--- config.mk ---
export PLATFORM = asap7
export DESIGN_NAME = piezo_alert_ctrl_flat
export DESIGN_NICKNAME = d
export VERILOG_FILES = /design/src/rtl/piezo_alert_if.sv /design/src/rtl/piezo_alert_ctrl.sv /design/src/flat_wrapper.sv
export SDC_FILE = /design/constraint.sdc
export NUM_CORES = 1
export LEC_CHECK = 0
export BUFFER_PORTS_ARGS = -buffer_cell BUFx2_ASAP7_75t_R
export CORE_MARGIN = 1
export CORE_UTILIZATION = 40
export CORNER = WC
export CTS_CLUSTER_DIAMETER = 10
export DETAILED_ROUTE_END_ITERATION = 16
export GPL_TIMING_DRIVEN = 0
export HOLD_SLACK_MARGIN = 12.0
export PLACE_DENSITY_LB_ADDON = 0.12
export SYNTH_ARGS = -nofsm -noshare
export SYNTH_HDL_FRONTEND = slang
export SYNTH_SLANG_ARGS = --single-unit
--- constraint.sdc ---
# times in ps, capacitances in fF
create_clock -name clk -period 950 [get_ports clk]
set_input_delay 47.5 -clock clk [delete_from_list [all_inputs] [get_ports clk]]
set_output_delay 47.5 -clock clk [all_outputs]
set_load 0.5 [all_outputs]
--- src/rtl/piezo_alert_if.sv ---
// Status/alert bundle between the rider/battery/PID side and the alert conditioner.
interface piezo_alert_if;
  logic        pwr_up;
  logic        en_steer;
  logic [11:0] batt;
  logic        batt_vld;
  logic [11:0] duty;
  logic        duty_vld;
  logic        norm_mode;
  logic        ovr_spd;
  logic        batt_low;

  // Source of raw status, consumer of alert flags.
  modport master (
    output pwr_up, en_steer, batt, batt_vld, duty, duty_vld,
    input  norm_mode, ovr_spd, batt_low
  );

  // Alert conditioner.
  modport slave (
    input  pwr_up, en_steer, batt, batt_vld, duty, duty_vld,
    output norm_mode, ovr_spd, batt_low
  );
endinterface

--- src/rtl/piezo_alert_ctrl.sv ---
// Piezo alert conditioner: turns raw battery / motor-duty samples into
// debounced, hysteretic alert flags for the buzzer driver. Each alert path
// is a two-state FSM with a consecutive-sample persistence counter.
module piezo_alert_ctrl #(
  parameter logic [11:0] BATT_LOW_TH  = 12'h800,
  parameter logic [11:0] BATT_HYST    = 12'h040,
  parameter logic [10:0] OVR_TH       = 11'd1536,
  parameter logic [10:0] OVR_HYST     = 11'd128,
  parameter int          BATT_SAMPLES = 8,
  parameter int          OVR_SAMPLES  = 4
) (
  input logic          clk,
  input logic          rst_n,
  piezo_alert_if.slave bus
);

  typedef enum logic {BATT_OK = 1'b0, BATT_LOW = 1'b1} batt_state_t;
  typedef enum logic {OVR_OK  = 1'b0, OVR_ACT  = 1'b1} ovr_state_t;

  // Recovery thresholds, widened so the hysteresis arithmetic cannot wrap.
  localparam logic [12:0]        BATT_REC_TH = {1'b0, BATT_LOW_TH} + {1'b0, BATT_HYST};
  localparam logic signed [11:0] OVR_REC_TH  = $signed({1'b0, OVR_TH}) - $signed({1'b0, OVR_HYST});
  localparam logic [7:0]         BATT_N      = 8'(BATT_SAMPLES);
  localparam logic [7:0]         OVR_N       = 8'(OVR_SAMPLES);

  batt_state_t bstate, bstate_n;
  ovr_state_t  ostate, ostate_n;
  logic [7:0]  bcnt, bcnt_n, bcnt_inc;
  logic [7:0]  ocnt, ocnt_n, ocnt_inc;

  logic [11:0] duty_neg;
  logic [10:0] duty_mag;
  logic        batt_is_low, batt_is_rec, bqual;
  logic        ovr_is_high, ovr_is_rec, oqual;

  logic norm_mode_q, ovr_spd_q, batt_low_q;

  // |duty| as 11-bit unsigned; the single unrepresentable value saturates.
  assign duty_neg = ~bus.duty + 12'd1;
  always_comb begin
    // NOTE: every always_comb output gets a default first so no path infers a latch.
    duty_mag = bus.duty[10:0];
    if (bus.duty == 12'h800)
      duty_mag = 11'h7FF;
    else if (bus.duty[11])
      duty_mag = duty_neg[10:0];
  end

  // Sample classification; a negative over-speed recovery threshold disables recovery.
  assign batt_is_low = bus.batt < BATT_LOW_TH;
  assign batt_is_rec = {1'b0, bus.batt} >= BATT_REC_TH;
  assign ovr_is_high = duty_mag > OVR_TH;
  assign ovr_is_rec  = !OVR_REC_TH[11] && ($signed({1'b0, duty_mag}) <= OVR_REC_TH);

  // A sample "qualifies" when it argues for leaving the current state.
  assign bqual    = (bstate == BATT_OK) ? batt_is_low : batt_is_rec;
  assign oqual    = (ostate == OVR_OK)  ? ovr_is_high : ovr_is_rec;
  assign bcnt_inc = bcnt + 8'd1;
  assign ocnt_inc = ocnt + 8'd1;

  // Battery FSM next state: power-down parks it, otherwise only strobes advance it.
  always_comb begin
    bstate_n = bstate;
    bcnt_n   = bcnt;
    if (!bus.pwr_up) begin
      bstate_n = BATT_OK;
      bcnt_n   = '0;
    end else if (bus.batt_vld) begin
      if (!bqual) begin
        bcnt_n = '0;
      end else if (bcnt_inc == BATT_N) begin
        bcnt_n = '0;
        case (bstate)
          BATT_OK:  bstate_n = BATT_LOW;
          default:  bstate_n = BATT_OK;
        endcase
      end else begin
        bcnt_n = bcnt_inc;
      end
    end
  end

  // Over-speed FSM next state: same persistence scheme, driven by duty samples.
  always_comb begin
    ostate_n = ostate;
    ocnt_n   = ocnt;
    if (!bus.pwr_up) begin
      ostate_n = OVR_OK;
      ocnt_n   = '0;
    end else if (bus.duty_vld) begin
      if (!oqual) begin
        ocnt_n = '0;
      end else if (ocnt_inc == OVR_N) begin
        ocnt_n = '0;
        case (ostate)
          OVR_OK:   ostate_n = OVR_ACT;
          default:  ostate_n = OVR_OK;
        endcase
      end else begin
        ocnt_n = ocnt_inc;
      end
    end
  end

  // State, counters and alert flags; flags are flops fed from next state so
  // they track the FSMs with one cycle of latency and never glitch.
  always_ff @(posedge clk) begin
    // NOTE: sequential state uses non-blocking assignments so all flops update together.
    if (!rst_n) begin
      bstate      <= BATT_OK;
      ostate      <= OVR_OK;
      bcnt        <= '0;
      ocnt        <= '0;
      norm_mode_q <= 1'b0;
      ovr_spd_q   <= 1'b0;
      batt_low_q  <= 1'b0;
    end else begin
      bstate      <= bstate_n;
      ostate      <= ostate_n;
      bcnt        <= bcnt_n;
      ocnt        <= ocnt_n;
      norm_mode_q <= bus.pwr_up & bus.en_steer;
      ovr_spd_q   <= (ostate_n == OVR_ACT);
      batt_low_q  <= (bstate_n == BATT_LOW);
    end
  end

  assign bus.norm_mode = norm_mode_q;
  assign bus.ovr_spd   = ovr_spd_q;
  assign bus.batt_low  = batt_low_q;

endmodule

--- src/flat_wrapper.sv ---
// flat-port wrapper written by rule: the top's interface ports become plain ports
module piezo_alert_ctrl_flat 
#(
  parameter logic [11:0] BATT_LOW_TH  = 12'h800,
  parameter logic [11:0] BATT_HYST    = 12'h040,
  parameter logic [10:0] OVR_TH       = 11'd1536,
  parameter logic [10:0] OVR_HYST     = 11'd128,
  parameter int          BATT_SAMPLES = 8,
  parameter int          OVR_SAMPLES  = 4
)
  (clk, rst_n, bus_pwr_up, bus_en_steer, bus_batt, bus_batt_vld, bus_duty, bus_duty_vld, bus_norm_mode, bus_ovr_spd, bus_batt_low);
  piezo_alert_if bus_i ();
  input logic clk;
  input logic rst_n;
  input wire logic [$bits(bus_i.pwr_up)-1:0] bus_pwr_up;
  input wire logic [$bits(bus_i.en_steer)-1:0] bus_en_steer;
  input wire logic [$bits(bus_i.batt)-1:0] bus_batt;
  input wire logic [$bits(bus_i.batt_vld)-1:0] bus_batt_vld;
  input wire logic [$bits(bus_i.duty)-1:0] bus_duty;
  input wire logic [$bits(bus_i.duty_vld)-1:0] bus_duty_vld;
  output wire logic [$bits(bus_i.norm_mode)-1:0] bus_norm_mode;
  output wire logic [$bits(bus_i.ovr_spd)-1:0] bus_ovr_spd;
  output wire logic [$bits(bus_i.batt_low)-1:0] bus_batt_low;
  assign bus_i.pwr_up = bus_pwr_up;
  assign bus_i.en_steer = bus_en_steer;
  assign bus_i.batt = bus_batt;
  assign bus_i.batt_vld = bus_batt_vld;
  assign bus_i.duty = bus_duty;
  assign bus_i.duty_vld = bus_duty_vld;
  assign bus_norm_mode = bus_i.norm_mode;
  assign bus_ovr_spd = bus_i.ovr_spd;
  assign bus_batt_low = bus_i.batt_low;
  piezo_alert_ctrl #(.BATT_LOW_TH(BATT_LOW_TH), .BATT_HYST(BATT_HYST), .OVR_TH(OVR_TH), .OVR_HYST(OVR_HYST), .BATT_SAMPLES(BATT_SAMPLES), .OVR_SAMPLES(OVR_SAMPLES)) u_core (.clk(clk), .rst_n(rst_n), .bus(bus_i));
endmodule
==> out/qor.csv, run 1 <==
metric,value,unit
p_switching,8.14,uW
ys_ff_latch,19,
cpPeakStageDelay,116,ps
timing.setup.critical_path_class,reg2reg,
portBuffers,25,
power.share.sequential,0.570,
crit-reg2reg-capture,u_core.ocnt[5]$_SDFFE_PN0P_,
netlist-cell-type-count,33,
synth_warnings,1,
drt-total-wl,333,um
r2r_setup_slack,541,ps
leading_cell_types_in_the_layout_fill_and_taps_excluded,"BUFx2_ASAP7_75t_R, DFFHQNx1_ASAP7_75t_R, OA21x2_ASAP7_75t_R",
critical-path-slowest-cell,DFFHQNx1_ASAP7_75t_R,
die_area,76.2,um^2
routabilityCongestion,0.511,
drv_cap,0,
first_pass_grt_wire_length,559,um
drt-wirelength-per-cell,1.47,um
worstMarginPinSlew,102,ps
clk_pin_slew,51,ps
cts_bufs_inserted,3,
detail_route.iter0.violations,12,
hpwlAfterDp,263,um
crit_path_depth,6,
max_slew_margin,0.681,
global_route.usage.total,0.0565,
worstPathCellList,OR3x1 > OR3x1 > OR2x2 > XOR2x2 > OA211x2 > BUFx6f,
grt_start_max_net_pins,11,
critPathLaunchType,register,
cellPowerDensity,1510,nW/um^2
cell_internal_power_dissipation,24.4,uW
die-height,8.73,um
cts_max_level,1,
synth_area,18.1,um^2
post-synth-top-area-fraction,0.306,
rows,24,
number_of_global_route_vias_before_repair,1381,
cts_setup_buffers,0,
drt-vias-per-instance,6.17,
layout_worst_path_cycle_share,0.431,
rr_startpoint,u_core.ocnt[0]$_SDFFE_PN0P_,
p_leak,289,nW
hold_end,u_core.bcnt[4]$_SDFFE_PN0P_,
clock_insertion_delay_at_the_later_pin_of_the_skew_report,68,ps
cts_hold_repair.buffers,2,
power_frac_comb,0.157,
timing.reg2reg.worst_path_depth,6,
timing.critical_path.fanout_max,5,
synth.area.top_cells,"DFFHQNx1_ASAP7_75t_R, OA21x2_ASAP7_75t_R, OA211x2_ASAP7_75t_R",
finalInstanceArea,21.8,um^2
timing.final.ws_setup,541,ps
cpLargestDelayFamily,simple AND/OR/NAND/NOR gates,
floorplan.core_area,43.4,um^2
finish_stage_setup_viols,0,
finClkSkew,6.33,ps
first_pass_iters,3,
antenna_cells_inserted,0,
result_of_the_run,finished clean,
detailed_place.area,21.3,um^2
synth_seq_area_share,0.306,
root_buffer_cell,BUFx2_ASAP7_75t_R,
power.share.clock,0.272,
synth_largest_area_cell,DFFHQNx1_ASAP7_75t_R,
chipWidth,8.73,um
arrival,460,ps
vdd_ir_drop_max,0.490,mV
clock.fmax,2440,MHz
cts.path.max_buffers,2,
layout.cells.most_common,BUFx2_ASAP7_75t_R,
detailedPlace.worstSlack,547,ps
postSynthCellCount,148,
critPathBufInv,1,
type_of_the_tightest_min_delay_check,in2reg,
post_cts_resize_count,0,
drcViolationCount,0,
design.final.nets,210,
syn_avg_cell_area,0.122,um^2
critical_path_required,1001,ps
timing.final.max_slew_violations,0,
final_antenna_net_count,0,
vias,1401,
hold_viol_final,0,
hp-start,rst_n,
worstSetupEndpointType,register,
rsz0062_at_grt,no,
clock_sinks,19,
critical-path-top-cell-by-count,OR3x1_ASAP7_75t_R,
hold_ws,17.2,ps
num_io_pins,33,
globalRouteOverflowTotal,0,
tritoncts_clock_tree,done,
min_period,409,ps
drive_above_1_share,0.469,
start_util,0.418,
timing.setup.tns,0,ps
area.growth.synth_to_final,20.2,%
switching_share,0.248,
synth_nets,178,
min_path_cells,3,
power by group through the flow:
stage	clock network [mW]	logic, mW	registers, mW
2_1_floorplan	0	0.00315	0.0195
3_3_place_gp	0	0.00499	0.0195
5_1_grt	0.00981	0.00540	0.0187
3_5_place_dp	0	0.00507	0.0196
6_report	0.00894	0.00517	0.0187
4_1_cts	0.00933	0.00519	0.0187
routing by layer:
metal | vias up | track usage | routed length, um
M4 | 20 | 0.0209 | 20
M7 | - | 0 | 0
M2 | 733 | 0.117 | 136
M3 | 57 | 0.113 | 156
M1 | 591 | - | -
M5 | 0 | 0.0247 | 19
M6 | 0 | 0 | 0
worst register-to-register path, stage delays in order (launching register included):
cell	delay (ps)
DFFHQNx1_ASAP7_75t_R	116
OR3x1_ASAP7_75t_R	67
OR3x1_ASAP7_75t_R	58
OR2x2_ASAP7_75t_R	41
XOR2x2_ASAP7_75t_R	48
OA211x2_ASAP7_75t_R	40
BUFx6f_ASAP7_75t_R	23
sequential cells by signal (all words and copies together) (netlist names):
register / count
u_core.ocnt: 8
u_core.bus.norm_mode: 1
u_core.bstate: 1
u_core.ostate: 1
u_core.bcnt: 8
stage by stage:
stage | std cells | util | total power, mW
after global placement | 221 | 0.492 | 0.0245
after global routing | 227 | 0.502 | 0.0340
final | 227 | 0.502 | 0.0328
after floorplan | 148 | - | 0.0227
after detailed placement | 221 | 0.492 | 0.0246
after CTS | 227 | 0.502 | 0.0332
layout make-up:
class                   count  area, um^2
multi-input cells         102        10.8
well taps                  48        1.40
fillers                   241        21.6
repair buffers             27        1.97
clock buffers               4       0.292
plain buffers              12        1.06
flip-flops and latches     19        5.54
inverters                  15       0.714
logic make-up (layout without fill, tap and decap cells):
group                     count (synthesis)  count (layout)  share of synthesized area
DFF                                      19              19                      0.306
xor gates and xnor gates                  4               4                     0.0354
AOI/OAI and AO/OA                        39              39                      0.251
and+or+nand+nor                          59              59                      0.310
buffers and inverters                    27              58                     0.0981
cells in the mapped netlist (all sizes together):
cell    count
AO32        2
OR3         9
OA211       8
OAI21       6
AND3        9
AND5        1
DFFHQN     19
AO31        1
XOR2        2
NOR2        7
AOI211      1
NAND2       9
INV        15
AO21        1
OR5         3
OAI22       1
OA21       15
BUF        12
AND4        7
AO22        1
OR4         6
XNOR2       2
AOI21       2
OR2         2
AND2        5
NAND3       1
OA22        1
worst max-delay path by stage:
stage / from / end / slack (ps)
final: u_core.ocnt[0]$_SDFFE_PN0P_ / u_core.ocnt[5]$_SDFFE_PN0P_ / 541
after detailed placement: u_core.ocnt[0]$_SDFFE_PN0P_ / u_core.ocnt[5]$_SDFFE_PN0P_ / 547
after floorplan: u_core.ocnt[0]$_SDFFE_PN0P_ / u_core.ocnt[5]$_SDFFE_PN0P_ / 559
after global placement: u_core.ocnt[0]$_SDFFE_PN0P_ / u_core.ocnt[5]$_SDFFE_PN0P_ / 549
after global routing: u_core.ocnt[0]$_SDFFE_PN0P_ / u_core.ocnt[5]$_SDFFE_PN0P_ / 530
after CTS: u_core.ocnt[0]$_SDFFE_PN0P_ / u_core.ocnt[5]$_SDFFE_PN0P_ / 540
No activity file was read; power rests on OpenSTA's default activity.
==> inputs of run 2 (changes only) <==
- clock period: 950 -> 403 ps (I/O delays scaled with it)
==> run 2 against run 1 <==
Net effect: final cell count increased by 4.4%; clock-buffer cell count unchanged; sequential power grew 140%; via count increased by 2.9%; clock skew is essentially flat; register-to-register slack got worse by 530 ps; maximum frequency up 4.9%; wire length increased by 4.5%; worst setup slack got worse by 530 ps.
==> out/qor.csv, run 2 (synthesized netlist as in run 1, its figures left out) <==
metric,value,unit,change
cts_bufs_inserted,3,,unchanged
dpl.cell_count,221,,unchanged
max_slew_margin,0.691,,+0.0101
portBuffers,25,,unchanged
cts.path.max_buffers,2,,unchanged
antenna_cells_inserted,0,,unchanged
power.share.clock,0.274,,+0.002
power_frac_comb,0.162,,+0.005
finish_stage_setup_viols,0,,unchanged
clock.fmax,2570,MHz,+4.9%
vias,1441,,+2.9%
power.share.sequential,0.564,,-0.006
timing.final.max_slew_violations,0,,unchanged
cellPowerDensity,3470,nW/um^2,+130%
critPathBufInv,1,,unchanged
p_switching,19.7,uW,+140%
rsz0062_at_grt,no,,
routabilityCongestion,0.511,,unchanged
cpPeakStageDelay,102,ps,-14 ps
hold_ws,27.9,ps,+10.7 ps
floorplan.core_area,43.4,um^2,unchanged
globalRouteOverflowTotal,0,,unchanged
timing.setup.critical_path_class,reg2reg,,
cell_internal_power_dissipation,58.0,uW,+140%
vdd_ir_drop_max,1.17,mV,+140%
min_period,390,ps,-19.2 ps
root_buffer_cell,BUFx2_ASAP7_75t_R,,
switching_share,0.252,,+0.00421
layout_worst_path_cycle_share,0.967,,+0.537
wl_m2,141,um,+3.7%
clk_pin_slew,52,ps,about the same
cts_max_level,1,,unchanged
worstPathCellList,OR3x1 > OR3x1 > OR2x2 > XOR2x2 > OA211x2 > BUFx6f,,
first_pass_grt_wire_length,575,um,+2.9%
tritoncts_clock_tree,done,,
final-instance-count-excl-fill,237,,+4.4%
start_util,0.418,,unchanged
hpwlAfterDp,263,um,unchanged
area.growth.synth_to_final,24.2,%,
hold_viol_final,0,,unchanged
first_pass_iters,3,,unchanged
global_route.usage.total,0.0577,,+0.00123
grt_start_max_net_pins,11,,unchanged
arrival,441,ps,-19 ps
timing.critical_path.fanout_max,3,,-2
post_cts_resize_count,0,,unchanged
number_of_global_route_vias_before_repair,1438,,+4.1%
type_of_the_tightest_min_delay_check,in2reg,,
worstMarginPinSlew,98.8,ps,-3.22 ps
post-route-util,0.519,,+0.0168
layout.cells.most_common,BUFx2_ASAP7_75t_R,,
m3_wirelength,161,um,+3.2%
registers_with_the_most_flip_flops,"u_core.bcnt (8), u_core.ocnt (8)",,
drive_above_1_share,0.497,,+0.0281
p_leak,302,nW,+4.5%
detail_route.iter0.violations,28,,+16
clock_sinks,19,,unchanged
critical-path-slowest-cell,DFFHQNx1_ASAP7_75t_R,,
critical-path-top-cell-by-count,OR3x1_ASAP7_75t_R,,
clock_insertion_delay_at_the_later_pin_of_the_skew_report,68,ps,about the same
result_of_the_run,finished clean,,
rows,24,,unchanged
chipWidth,8.73,um,unchanged
fillCellCount,248,,+2.9%
design.final.nets,220,,+4.8%
leading_cell_types_in_the_layout_fill_and_taps_excluded,"BUFx2_ASAP7_75t_R, DFFHQNx1_ASAP7_75t_R, OA21x2_ASAP7_75t_R",,
drt-total-wl,348,um,+4.5%
finClkSkew,6.36,ps,+0.0255 ps
critical_path_required,454,ps,-547 ps
drt-wirelength-per-cell,1.47,um,about the same
timing.setup.tns,0,ps,unchanged
die-height,8.73,um,unchanged
critPathLaunchType,register,,
worstSetupEndpointType,register,,
final_antenna_net_count,0,,unchanged
die_area,76.2,um^2,unchanged
cpLargestDelayFamily,simple AND/OR/NAND/NOR gates,,
detailedPlace.worstSlack,-0.240,ps,-547 ps
drt-vias-per-instance,6.08,,-1.5%
drv_cap,0,,unchanged
m4_length,24,um,+20%
timing.final.ws_setup,13.1,ps,-528 ps
drcViolationCount,0,,unchanged
num_io_pins,33,,unchanged
-- run 2: changes by cell type in the layout (fill, tap and decap cells not counted), sizes merged --
cell  change
BUF      +10
-- run 2: final timing paths --
path | startpoint | endpoint | slack, ps | cells after the start
hold / removal | bus_pwr_up | u_core.bus.norm_mode$_SDFF_PN0_ | 28 | 4
hold reg to reg | u_core.bcnt[1]$_SDFFE_PN0P_ | u_core.bcnt[1]$_SDFFE_PN0P_ | 117 | 2
setup / recovery | u_core.ocnt[2]$_SDFFE_PN0P_ | u_core.ocnt[5]$_SDFFE_PN0P_ | 13 | 6
setup reg to reg | u_core.ocnt[2]$_SDFFE_PN0P_ | u_core.ocnt[5]$_SDFFE_PN0P_ | 13 | 6
-- run 2: layer usage --
layer | global-route usage | share of wire | vias to the layer above
M1 | - | - | 611
M2 | 0.120 | 0.41 | 746
M3 | 0.114 | 0.46 | 64
M4 | 0.0214 | 0.069 | 20
M5 | 0.0258 | 0.057 | 0
M6 | 0 | 0 | 0
M7 | 0 | 0 | -
-- run 2: cell type report --
cell class	instances	area, um^2	area share
timing repair buffer	37	2.70	0.120
tap	48	1.40	0.0622
clock buffer	4	0.292	0.0130
inverter	15	0.714	0.0317
buffer	12	1.06	0.0473
sequential	19	5.54	0.246
multi-input combinational	102	10.8	0.480
-- run 2: metrics by stage --
step                area [um^2]  total power [mW]
floorplan                  18.1            0.0531
global placement           21.3            0.0575
detailed placement         21.3            0.0577
CTS                        22.3            0.0787
global route               22.5            0.0803
finish                     22.5            0.0780
-- run 2: worst register-to-register path, delay by kind of cell (launching register included) --
family,cells,stage delay [ps]
AND/OR/NAND/NOR,3,161
flip-flops,1,102
XOR/XNOR,1,48
AO/OA/AOI/OAI,1,40
buffers and inverters,1,23
-- run 2: repair_timing --
item	4_1_cts	5_1_grt
gates cloned	0	0
hold endpoints to repair	4	0
hold buffers	8	0
setup buffers	1	3
endpoints found under the setup margin	1	6
-- run 2: power groups by stage --
stage,combinational (mW),clock [mW],sequential (mW)
after floorplan,0.00713,0,0.0460
after global placement,0.0114,0,0.0460
after detailed placement,0.0116,0,0.0460
after CTS,0.0127,0.0220,0.0440
after global routing,0.0132,0.0230,0.0440
final,0.0126,0.0214,0.0440
